--- config.mk ---
export PLATFORM = asap7
export DESIGN_NAME = stopwatch_counter_flat
export DESIGN_NICKNAME = d
export VERILOG_FILES = /design/src/rtl/stopwatch_counter_if.sv /design/src/rtl/stopwatch_counter.sv /design/src/flat_wrapper.sv
export SDC_FILE = /design/constraint.sdc
export NUM_CORES = 1
export LEC_CHECK = 0
export ABC_AREA = 0
export BUFFER_PORTS_ARGS = -buffer_cell BUFx2_ASAP7_75t_R
export CAP_MARGIN = 20
export CORE_AREA = 1.5 1.5 10.1 10.3
export CORNER = BC
export DETAILED_ROUTE_END_ITERATION = 6
export DIE_AREA = 0 0 11.6 11.8
export GPL_TIMING_DRIVEN = 0
export PLACE_DENSITY = 0.43
export SLEW_MARGIN = 40
export SYNTH_ARGS = -nofsm -noshare
export SYNTH_HDL_FRONTEND = slang
export SYNTH_SLANG_ARGS = --single-unit
export TNS_END_PERCENT = 30
--- constraint.sdc ---
# times in ps, capacitances in fF
create_clock -name clockin -period 410 [get_ports clockin]
set_input_delay 20.5 -clock clockin [delete_from_list [all_inputs] [get_ports clockin]]
set_output_delay 20.5 -clock clockin [all_outputs]
set_load 2 [all_outputs]
--- src/rtl/stopwatch_counter_if.sv ---
// stopwatch_counter_if
// Control inputs and BCD display outputs of the stopwatch counting core.
// The master side drives the tick and button pulses and observes the
// display. The slave side is the counter itself.

interface stopwatch_counter_if;
  logic       tick_in;
  logic       start_stop;
  logic       clear;
  logic       lap;
  logic [3:0] digit0;
  logic [3:0] digit1;
  logic [3:0] digit2;
  logic [3:0] digit3;
  logic       running;
  logic       overflow;
  logic       lap_active;

  modport master (
    output tick_in, start_stop, clear, lap,
    input  digit0, digit1, digit2, digit3, running, overflow, lap_active
  );

  modport slave (
    input  tick_in, start_stop, clear, lap,
    output digit0, digit1, digit2, digit3, running, overflow, lap_active
  );
endinterface

--- src/rtl/stopwatch_counter.sv ---
// stopwatch_counter
// BCD M:SS.T time-keeping core. It synchronises the 0.1 s square wave from
// the clock divider and turns each rising edge into a single-cycle count
// enable. It then advances a cascaded BCD count under start/stop/clear
// control, and saturates at MAX_MIN:59.9 with a sticky overflow flag.
//
// Optional feature macro: LAP_HOLD_EN
//   When defined, a lap pulse while running freezes the display on a
//   snapshot of the count. The live count keeps advancing underneath.
//   When undefined, lap is ignored and lap_active is tied low.
//
// SYNC_STAGES must be at least 2.

module stopwatch_counter #(
  parameter int SYNC_STAGES = 2,
  parameter int MAX_MIN     = 9
) (
  input  logic               clockin,
  input  logic               reset,
  stopwatch_counter_if.slave sw
);

  typedef enum logic [1:0] {
    IDLE = 2'd0,
    RUN  = 2'd1,
    STOP = 2'd2
  } state_t;

  localparam logic [3:0] MaxMin = 4'(MAX_MIN);

  state_t                 state_q;
  logic [SYNC_STAGES-1:0] sync_q;
  logic                   delay_q;
  logic                   tick;

  logic [3:0] cnt0_q, cnt1_q, cnt2_q, cnt3_q;
  logic [3:0] cnt0_d, cnt1_d, cnt2_d, cnt3_d;
  logic       running_q;
  logic       overflow_q;
  logic       at_full;

  // Bring tick_in into the clockin domain and keep one extra delayed copy for edge detection
  always_ff @(posedge clockin or posedge reset) begin
    if (reset) begin
      sync_q  <= '0;
      delay_q <= 1'b0;
    end else begin
      sync_q  <= {sync_q[SYNC_STAGES-2:0], sw.tick_in};
      delay_q <= sync_q[SYNC_STAGES-1];
    end
  end

  assign tick = sync_q[SYNC_STAGES-1] & ~delay_q;

  assign at_full = (cnt3_q == MaxMin) && (cnt2_q == 4'd5) &&
                   (cnt1_q == 4'd9) && (cnt0_q == 4'd9);

  // Incremented BCD count with the tenths -> seconds -> tens -> minutes carry chain
  always_comb begin
    cnt0_d = cnt0_q;
    cnt1_d = cnt1_q;
    cnt2_d = cnt2_q;
    cnt3_d = cnt3_q;
    if (cnt0_q == 4'd9) begin
      cnt0_d = 4'd0;
      if (cnt1_q == 4'd9) begin
        cnt1_d = 4'd0;
        if (cnt2_q == 4'd5) begin
          cnt2_d = 4'd0;
          cnt3_d = cnt3_q + 4'd1;
        end else begin
          cnt2_d = cnt2_q + 4'd1;
        end
      end else begin
        cnt1_d = cnt1_q + 4'd1;
      end
    end else begin
      cnt0_d = cnt0_q + 4'd1;
    end
  end

  // Run/stop/clear control, live count, saturation and the sticky overflow flag
  always_ff @(posedge clockin or posedge reset) begin
    if (reset) begin
      state_q    <= IDLE;
      cnt0_q     <= 4'd0;
      cnt1_q     <= 4'd0;
      cnt2_q     <= 4'd0;
      cnt3_q     <= 4'd0;
      running_q  <= 1'b0;
      overflow_q <= 1'b0;
    end else begin
      case (state_q)
        RUN: begin
          if (tick) begin
            if (at_full) begin
              overflow_q <= 1'b1;
              state_q    <= STOP;
              running_q  <= 1'b0;
            end else begin
              cnt0_q <= cnt0_d;
              cnt1_q <= cnt1_d;
              cnt2_q <= cnt2_d;
              cnt3_q <= cnt3_d;
            end
          end
          if (sw.start_stop) begin
            state_q   <= STOP;
            running_q <= 1'b0;
          end
        end
        IDLE, STOP: begin
          if (sw.clear) begin
            state_q    <= IDLE;
            cnt0_q     <= 4'd0;
            cnt1_q     <= 4'd0;
            cnt2_q     <= 4'd0;
            cnt3_q     <= 4'd0;
            overflow_q <= 1'b0;
            running_q  <= 1'b0;
          end else if (sw.start_stop && !overflow_q) begin
            state_q   <= RUN;
            running_q <= 1'b1;
          end
        end
        default: begin
          state_q   <= IDLE;
          running_q <= 1'b0;
        end
      endcase
    end
  end

  assign sw.running  = running_q;
  assign sw.overflow = overflow_q;

`ifdef LAP_HOLD_EN
  logic       lap_active_q;
  logic [3:0] snap0_q, snap1_q, snap2_q, snap3_q;

  // Lap freeze: a snapshot is taken on the first lap pulse and released on the next; leaving RUN always releases it
  always_ff @(posedge clockin or posedge reset) begin
    if (reset) begin
      lap_active_q <= 1'b0;
      snap0_q      <= 4'd0;
      snap1_q      <= 4'd0;
      snap2_q      <= 4'd0;
      snap3_q      <= 4'd0;
    end else if (state_q == RUN) begin
      if (sw.start_stop || (tick && at_full)) begin
        lap_active_q <= 1'b0;
      end else if (sw.lap) begin
        if (!lap_active_q) begin
          snap0_q      <= cnt0_q;
          snap1_q      <= cnt1_q;
          snap2_q      <= cnt2_q;
          snap3_q      <= cnt3_q;
          lap_active_q <= 1'b1;
        end else begin
          lap_active_q <= 1'b0;
        end
      end
    end else begin
      lap_active_q <= 1'b0;
    end
  end

  assign sw.lap_active = lap_active_q;
  assign sw.digit0     = lap_active_q ? snap0_q : cnt0_q;
  assign sw.digit1     = lap_active_q ? snap1_q : cnt1_q;
  assign sw.digit2     = lap_active_q ? snap2_q : cnt2_q;
  assign sw.digit3     = lap_active_q ? snap3_q : cnt3_q;
`else
  logic unused_lap;
  assign unused_lap    = sw.lap;
  assign sw.lap_active = 1'b0;
  assign sw.digit0     = cnt0_q;
  assign sw.digit1     = cnt1_q;
  assign sw.digit2     = cnt2_q;
  assign sw.digit3     = cnt3_q;
`endif

endmodule

--- src/flat_wrapper.sv ---
// flat-port wrapper written by rule: the top's interface ports become plain ports
module stopwatch_counter_flat 
#(
  parameter int SYNC_STAGES = 2,
  parameter int MAX_MIN     = 9
)
  (clockin, reset, sw_tick_in, sw_start_stop, sw_clear, sw_lap, sw_digit0, sw_digit1, sw_digit2, sw_digit3, sw_running, sw_overflow, sw_lap_active);
  stopwatch_counter_if sw_i ();
  input  logic clockin;
  input  logic reset;
  input wire logic [$bits(sw_i.tick_in)-1:0] sw_tick_in;
  input wire logic [$bits(sw_i.start_stop)-1:0] sw_start_stop;
  input wire logic [$bits(sw_i.clear)-1:0] sw_clear;
  input wire logic [$bits(sw_i.lap)-1:0] sw_lap;
  output wire logic [$bits(sw_i.digit0)-1:0] sw_digit0;
  output wire logic [$bits(sw_i.digit1)-1:0] sw_digit1;
  output wire logic [$bits(sw_i.digit2)-1:0] sw_digit2;
  output wire logic [$bits(sw_i.digit3)-1:0] sw_digit3;
  output wire logic [$bits(sw_i.running)-1:0] sw_running;
  output wire logic [$bits(sw_i.overflow)-1:0] sw_overflow;
  output wire logic [$bits(sw_i.lap_active)-1:0] sw_lap_active;
  assign sw_i.tick_in = sw_tick_in;
  assign sw_i.start_stop = sw_start_stop;
  assign sw_i.clear = sw_clear;
  assign sw_i.lap = sw_lap;
  assign sw_digit0 = sw_i.digit0;
  assign sw_digit1 = sw_i.digit1;
  assign sw_digit2 = sw_i.digit2;
  assign sw_digit3 = sw_i.digit3;
  assign sw_running = sw_i.running;
  assign sw_overflow = sw_i.overflow;
  assign sw_lap_active = sw_i.lap_active;
  stopwatch_counter #(.SYNC_STAGES(SYNC_STAGES), .MAX_MIN(MAX_MIN)) u_core (.clockin(clockin), .reset(reset), .sw(sw_i));
endmodule
==> results of run 1 <==
==> repair_timing <==
action,in CTS,in global routing
gates resized for setup,0,0
setup buffers,0,0
hold buffers,2,0
hold endpoints to repair,1,0
endpoints found under the setup margin,0,0
==> worst max-delay path: stages (launching register included) <==
cell	delay, ps
DFFASRHQNx1	67
INVx5	12
AND4x2	33
AOI211x1	30
NOR3x1	32
AND5x1	34
AO21x2	13
==> layer usage <==
layer  vias to the layer above  GRT usage, %  wire length [µm]
M7                           -             0                 0
M5                           0          1.00                11
M3                         105          8.10               213
M4                          21          1.27                36
M1                         596             -                 -
M2                         879          8.54               173
M6                           0             0                 0
==> kinds of logic after synthesis <==
| logic type | Yosys count | share of synthesized area (%) |
|---|---|---|
| other | 2 | 0.436 |
| AND/OR/NAND/NOR | 57 | 28.9 |
| AO/OA/AOI/OAI | 37 | 20.6 |
| flip-flops | 22 | 41.6 |
| buffers and inverters | 28 | 8.43 |
==> cells in the final DEF (no fill, tap or decap), types with 4 or more instances in the layout <==
cell / n
AND2x2: 6
DFFASRHQNx1: 22
BUFx2: 29
AO32x1: 5
AND3x1: 8
NAND2x1: 7
AND4x1: 7
INVx2: 4
NOR2x1: 7
AND5x1: 4
AO21x1: 17
TIEHIx1: 22
INVx1: 15
OR3x1: 5
==> cell usage after synthesis (2+ instances only) <==
| master | instances | area (µm²) |
|---|---|---|
| AND2x2 | 6 | 0.525 |
| AND3x1 | 8 | 0.700 |
| AND4x1 | 7 | 0.714 |
| AND4x2 | 3 | 0.350 |
| AND5x1 | 4 | 0.467 |
| AO21x1 | 17 | 1.49 |
| AO21x2 | 2 | 0.204 |
| AO22x1 | 3 | 0.394 |
| AO32x1 | 5 | 0.583 |
| AOI21x1 | 2 | 0.233 |
| BUFx2 | 2 | 0.146 |
| BUFx3 | 2 | 0.175 |
| DFFASRHQNx1 | 22 | 8.34 |
| INVx1 | 15 | 0.656 |
| INVx2 | 4 | 0.233 |
| INVx3 | 2 | 0.146 |
| NAND2x1 | 7 | 0.612 |
| NOR2x1 | 7 | 0.612 |
| NOR3x1 | 2 | 0.321 |
| OAI21x1 | 2 | 0.233 |
| OR3x1 | 5 | 0.437 |
| OR4x1 | 3 | 0.306 |
==> registers in the layout, indices dropped and copies added (netlist names) <==
name	cells
u_core.state_q	1
u_core.sw.digit0	4
u_core.sw.digit1	4
u_core.sw.digit3	4
u_core.sync_q	2
u_core.sw.running	1
u_core.sw.digit2	4
u_core.sw.overflow	1
u_core.delay_q	1
==> path summary, 6_finish.rpt <==
check / slack (ps) / endpoint / start
setup / recovery: 174 / u_core.sw.digit3[3] / u_core.sw.digit0[0]
hold / removal: 1 / u_core.sw.running / sw_start_stop
setup reg to reg: 174 / u_core.sw.digit3[3] / u_core.sw.digit0[0]
hold reg to reg: 32 / u_core.sync_q[1] / u_core.sync_q[0]
max in group asynchronous: 372 / u_core.sw.digit1[1] / reset
min in group asynchronous: 13 / u_core.sync_q[0] / reset
==> report_power, final <==
| part | switching [µW] | leakage, µW | total, µW | internal [µW] |
|---|---|---|---|---|
| Sequential | 19.6 | 0.00231 | 91.8 | 72.2 |
| Combinational | 50.5 | 0.00934 | 90.7 | 40.2 |
| Clock | 26.6 | 0.000283 | 47.6 | 21.0 |
==> stage by stage <==
stage	hold WS (ps)	area, µm²	setup WS (ps)	total power (µW)
2_1_floorplan	10.5	21.0	191	161
3_3_place_gp	21.8	24.5	181	184
3_5_place_dp	21.6	24.5	179	184
4_1_cts	0.623	25.0	176	232
5_1_grt	0.248	25.0	169	240
6_report	1.43	25.0	174	230
==> cell type report <==
cell class / instances / area [µm²] / share of cell area [%]
timing repair buffer: 24 / 1.75 / 7.00
sequential: 22 / 8.34 / 33.4
buffer: 5 / 0.467 / 1.87
tie: 23 / 1.01 / 4.03
tap: 64 / 1.87 / 7.47
multi-input combinational: 94 / 9.94 / 39.8
inverter: 23 / 1.22 / 4.90
clock buffer: 4 / 0.394 / 1.58
==> flow_summary_export.csv, run 1 <==
group,metric,value,unit
yosys,synth_area_per_cell,0.137,µm²
sta,report.final.slew_viol_count,0,
placement,place_congestion,0.542,
yosys,synthCells,146,
sta,fin_crit_sh,57.5,%
yosys,synthFlopType,"DFFASRHQNx1",
global_routing,grt_usage,3.90,%
sta,rsz0062_at_grt,"no",
min_path,whs_path_depth,2,
sta,setup-tns-final,0,ps
floorplanning,core_area,74.2,µm²
global_routing,gr-total-overflow,0,
route,num_vias,1601,
clock_network,insertion_delay,37,ps
clock_network,cts.htree.levels,1,
min_path,min_path_type,"input pin to register",
route,drc_errors,0,
placement,dp.cells,253,
floorplanning,fp.dieW,11.6,µm
global_routing,grt_max_degree,23,
finish,diodes,0,
placement,port_buffers,22,
finish,drive_above_1_share,31.3,%
sta,setup_viol,0,
floorplanning,dieArea,137,µm²
sta,tightest_slew,139,ps
yosys,yosysSeqAreaShare,41.6,%
clock_network,numCtsBuffers,3,
sta,min_period,236,ps
pwr,leakagePower,0.0119,µW
global_routing,grt_pass1_wl,695,µm
sta,hold_viol,0,
worst_setup_path,crit_path_start_kind,"register",
yosys,synthDistinctLibCells,38,
floorplanning,start_util,27.0,%
placement,dp_hpwl,329,µm
yosys,yosys_warnings,1,
route,first_pass_iters,4,
worst_setup_path,critPathCaptureType,"register",
finish,final_nets,202,
yosys,ys_async_sr_fraction,100,%
route,vias_per_cell,6.18,
finish,final_util,33.7,%
pwr,powerDensity,9210,nW/µm²
worst_setup_path,worstPathRequired,435,ps
flow_run,maxCapViolations,0,
worst_setup_path,arrival,261,ps
sta,fmax,4.24,GHz
yosys,syn_area,20.1,µm²
route,drt_iter0_drc,24,
finish,synthToLayoutAreaGrowth,24.6,%
status,status,"completed",
worst_setup_path,cp_max_fo,6,
worst_setup_path,rr_worst_depth,6,
clock_network,clock-root-buffer,"BUFx2",
route,ant_nets,0,
clock_network,cts_tree,"done",
floorplanning,die_h,11.8,µm
finish,fillCellCount,372,
clock_network,cts.sinks,22,
clock_network,clkSlewWorstSetupHoldPaths,28,ps
route,wl_per_cell,1.68,µm
yosys,yosys_register_bits,22,
sta,slew_headroom,56.5,%
floorplanning,rows,32,
sta,skew,3.87,ps
global_routing,grt_pass1_vias,1424,
finish,instances_no_fill,259,
pwr,peakVddDrop,1690,µV
worst_setup_path,crit_type,"register to register",
floorplanning,io_pins,25,
clock_network,cts.path.max_buffers,2,
route,totalWireLength,436,µm
Note: power is estimated with default switching activity, not from simulation.
==> inputs of run 2 (changes only) <==
Settings changed: ABC_AREA 0 to 1, CORE_AREA 1.5 1.5 10.1 10.3 to 1.5 1.5 10.9 11.1, DIE_AREA 0 0 11.6 11.8 to 0 0 12.4 12.6.
Clock period 410 ps to 240 ps, I/O delays scaled along.
==> run 2 against run 1 <==
  * Final area increased by 18%
  * Power increased by 88%
  * Non-clock buffer count increased by 2
  * Via count increased by 0.69%
  * Register-to-register slack got worse by 150 ps
  * Clock skew decreased by 0.62 ps
  * Sequential cell count unchanged
  * Fmax increased by 11%
  * Count of clock-buffer cells in the layout unchanged
==> flow_summary_export.csv, run 2 <==
group,metric,value,unit
sta,setup-tns-final,0,ps
min_path,min_path_type,"input pin to register",
worst_setup_path,reg2reg_slack,28,ps
status,status,"completed",
finish,final_util,33.3,%
yosys,yosysTopAreaCell,"DFFASRHQNx1",
clock_network,cts_resized,0,
worst_setup_path,crit_path_start_kind,"register",
route,vias_per_cell,5.25,
finish,layout_common_cells,"NAND2x1 (39), BUFx2 (31), NOR2x1 (23), DFFASRHQNx1 (22), TIEHIx1 (22)",
clock_network,post-cts-setup-buffer-count,0,
global_routing,grt_pass1_wl,777,µm
yosys,yosysMostFrequentCell,"NAND2x1",
global_routing,grt_usage,3.89,%
min_path,whs_endpoint,"u_core.state_q[1]",
yosys,syn_area,24.1,µm²
floorplanning,dieArea,156,µm²
route,wl_m2,198,µm
route,wl_per_cell,1.54,µm
yosys,synthTopCellsByArea,"DFFASRHQNx1 (35%), NAND2x1 (14%), NOR2x1 (8.3%)",
placement,place_congestion,0.487,
route,drt_iter0_drc,16,
sta,skew,3.26,ps
floorplanning,core_area,88.3,µm²
global_routing,grt_pass1_vias,1549,
route,wl_m4,17,µm
yosys,ys_async_sr_fraction,100,%
floorplanning,fp.dieW,12.4,µm
worst_setup_path,crit_type,"register to register",
sta,fmax,4.71,GHz
route,totalWireLength,472,µm
worst_setup_path,arrival,237,ps
yosys,synthCells,185,
finish,final_nets,244,
sta,tightest_slew,142,ps
sta,report.final.slew_viol_count,0,
min_path,hold_start,"sw_clear",
global_routing,gr-total-overflow,0,
sta,postLayoutSetupSlackWorst,27.5,ps
sta,min_period,212,ps
finish,diodes,0,
worst_setup_path,cp_slowest_cell,"DFFASRHQNx1",
yosys,yosysSeqAreaShare,34.6,%
placement,dp_hpwl,368,µm
route,m3WireLength,237,µm
clock_network,cts_tree,"done",
worst_setup_path,crit_buf_inv,1,
clock_network,cts.htree.levels,1,
worst_setup_path,path_cells,"INVx4, NAND2x1, NOR2x1, NAND2x1, OAI21x1, AOI21x1, NAND2x1, NAND2x2",
yosys,synthSimpleGateAreaFrac,38.4,%
worst_setup_path,cp_max_fo,6,
yosys,synth_top_area_share,34.6,%
worst_setup_path,worstPathRequired,265,ps
floorplanning,die_h,12.6,µm
sta,slew_headroom,55.7,%
worst_setup_path,rr_worst_depth,8,
clock_network,cts_hold_buf,5,
worst_setup_path,critPathCaptureType,"register",
sta,fin_crit_sh,88.5,%
pwr,leakagePower,0.0148,µW
yosys,synth_fa_ha_area_share,0,%
min_path,whs_path_depth,4,
global_routing,grt_max_degree,23,
floorplanning,io_pins,25,
pwr,p_total,434,µW
finish,mostFrequentLayoutCell,"NAND2x1",
yosys,synth_compound_area_share,17.0,%
yosys,synthTopCellsByCount,"NAND2x1 (39), NOR2x1 (23), DFFASRHQNx1 (22), OAI21x1 (17), INVx1 (12)",
route,drc_errors,0,
clock_network,cts.path.max_buffers,2,
placement,pre_cts_ws,31.7,ps
placement,port_buffers,22,
clock_network,cts.sinks,22,
yosys,synthDistinctLibCells,25,
route,first_pass_iters,2,
finish,drive_above_1_share,33.8,%
clock_network,clkSlewWorstSetupHoldPaths,31,ps
pwr,peakVddDrop,2830,µV
sta,rsz0062_at_grt,"no",
sta,hold_viol,0,
flow_run,maxCapViolations,0,
yosys,yosys_warnings,1,
finish,synthToLayoutAreaGrowth,22.1,%
worst_setup_path,cpMostUsedCell,"NAND2x1",
floorplanning,start_util,27.3,%
worst_setup_path,slowest_delay,63,ps
pwr,powerDensity,14700,nW/µm²
yosys,synthXorXnorAreaFrac,1.33,%
yosys,synth_area_per_cell,0.130,µm²
finish,fillCellCount,457,
yosys,synthFlopType,"DFFASRHQNx1",
route,ant_nets,0,
clock_network,clock-root-buffer,"BUFx2",
worst_setup_path,cp_top_family,"simple AND/OR/NAND/NOR gates",
clock_network,insertion_delay,37,ps
clock_network,numCtsBuffers,3,
yosys,synth_comb_area_leader,"simple AND/OR/NAND/NOR gates",
yosys,yosys_register_bits,22,
worst_setup_path,timing.rr.start,"u_core.sw.digit2[0]",
worst_setup_path,worstReg2RegEnd,"u_core.sw.digit1[1]",
floorplanning,rows,35,
sta,setup_viol,0,
route,num_vias,1612,
-- run 2: cell types whose count changed after synthesis, sizes merged, moves of 7 or more --
| cell | delta |
|---|---|
| NOR2 | +24 |
| OR3 | -7 |
| AO21 | -13 |
| OAI21 | +15 |
| AOI21 | +7 |
| NAND2 | +42 |
| AND4 | -10 |
-- run 2: cells by family after synthesis --
group           Yosys count
other cells               2
xor+xnor                  2
buf+inv                  30
compound gates           37
flops                    22
simple gates             92
-- run 2: worst min-delay path, stage by stage --
cell and delay [ps]:
BUFx2 10, BUFx2 14, OR4x1 13, OAI21x1 5
-- run 2: metal layers --
layer  vias to the layer above  share of wire, %  global-route usage (%)
M1                         647                 -                       -
M2                         905                42                    8.62
M3                          41                50                    7.90
M4                          19               3.6                   0.955
M5                           0               3.8                    1.41
M6                           0                 0                       0
M7                           -                 0                       0
-- run 2: area by class of cell --
| cell class | count | area (µm²) | area share [%] |
|---|---|---|---|
| sequential | 22 | 8.34 | 28.3 |
| tap | 70 | 2.04 | 6.94 |
| buffer | 4 | 0.510 | 1.73 |
| timing repair buffer | 27 | 1.97 | 6.69 |
| inverter | 26 | 1.50 | 5.10 |
| clock buffer | 4 | 0.394 | 1.34 |
| tie | 23 | 1.01 | 3.42 |
| multi-input combinational | 131 | 13.7 | 46.4 |
-- run 2: worst max path at each step --
stage	cells past startpoint	slack, ps	end	from
final	8	28	u_core.sw.digit1[1]	u_core.sw.digit2[0]
after global routing	8	19	u_core.sw.digit1[2]	u_core.sw.digit2[0]
after CTS	8	26	u_core.sw.digit1[1]	u_core.sw.digit2[0]
after detailed placement	8	32	u_core.sw.digit3[1]	u_core.sw.digit2[0]
after global placement	8	31	u_core.sw.digit1[1]	u_core.sw.digit2[0]
after floorplan	8	47	u_core.sw.digit1[0]	u_core.sw.digit2[0]
-- run 2: through the flow --
step | std cells | hold slack [ps] | instance area [µm²]
finish | 307 | 3.28 | 29.4
CTS | 307 | 2.07 | 29.4
floorplan | 206 | 2.03 | 25.0
global placement | 298 | 13.1 | 28.7
detailed placement | 298 | 13.2 | 28.7
global route | 307 | 2.19 | 29.4
-- run 2: power breakdown --
part	switching [µW]	internal [µW]	total (µW)
clock	46.7	35.9	82.7
combinational	131	75.5	207
sequential	26.4	118	144
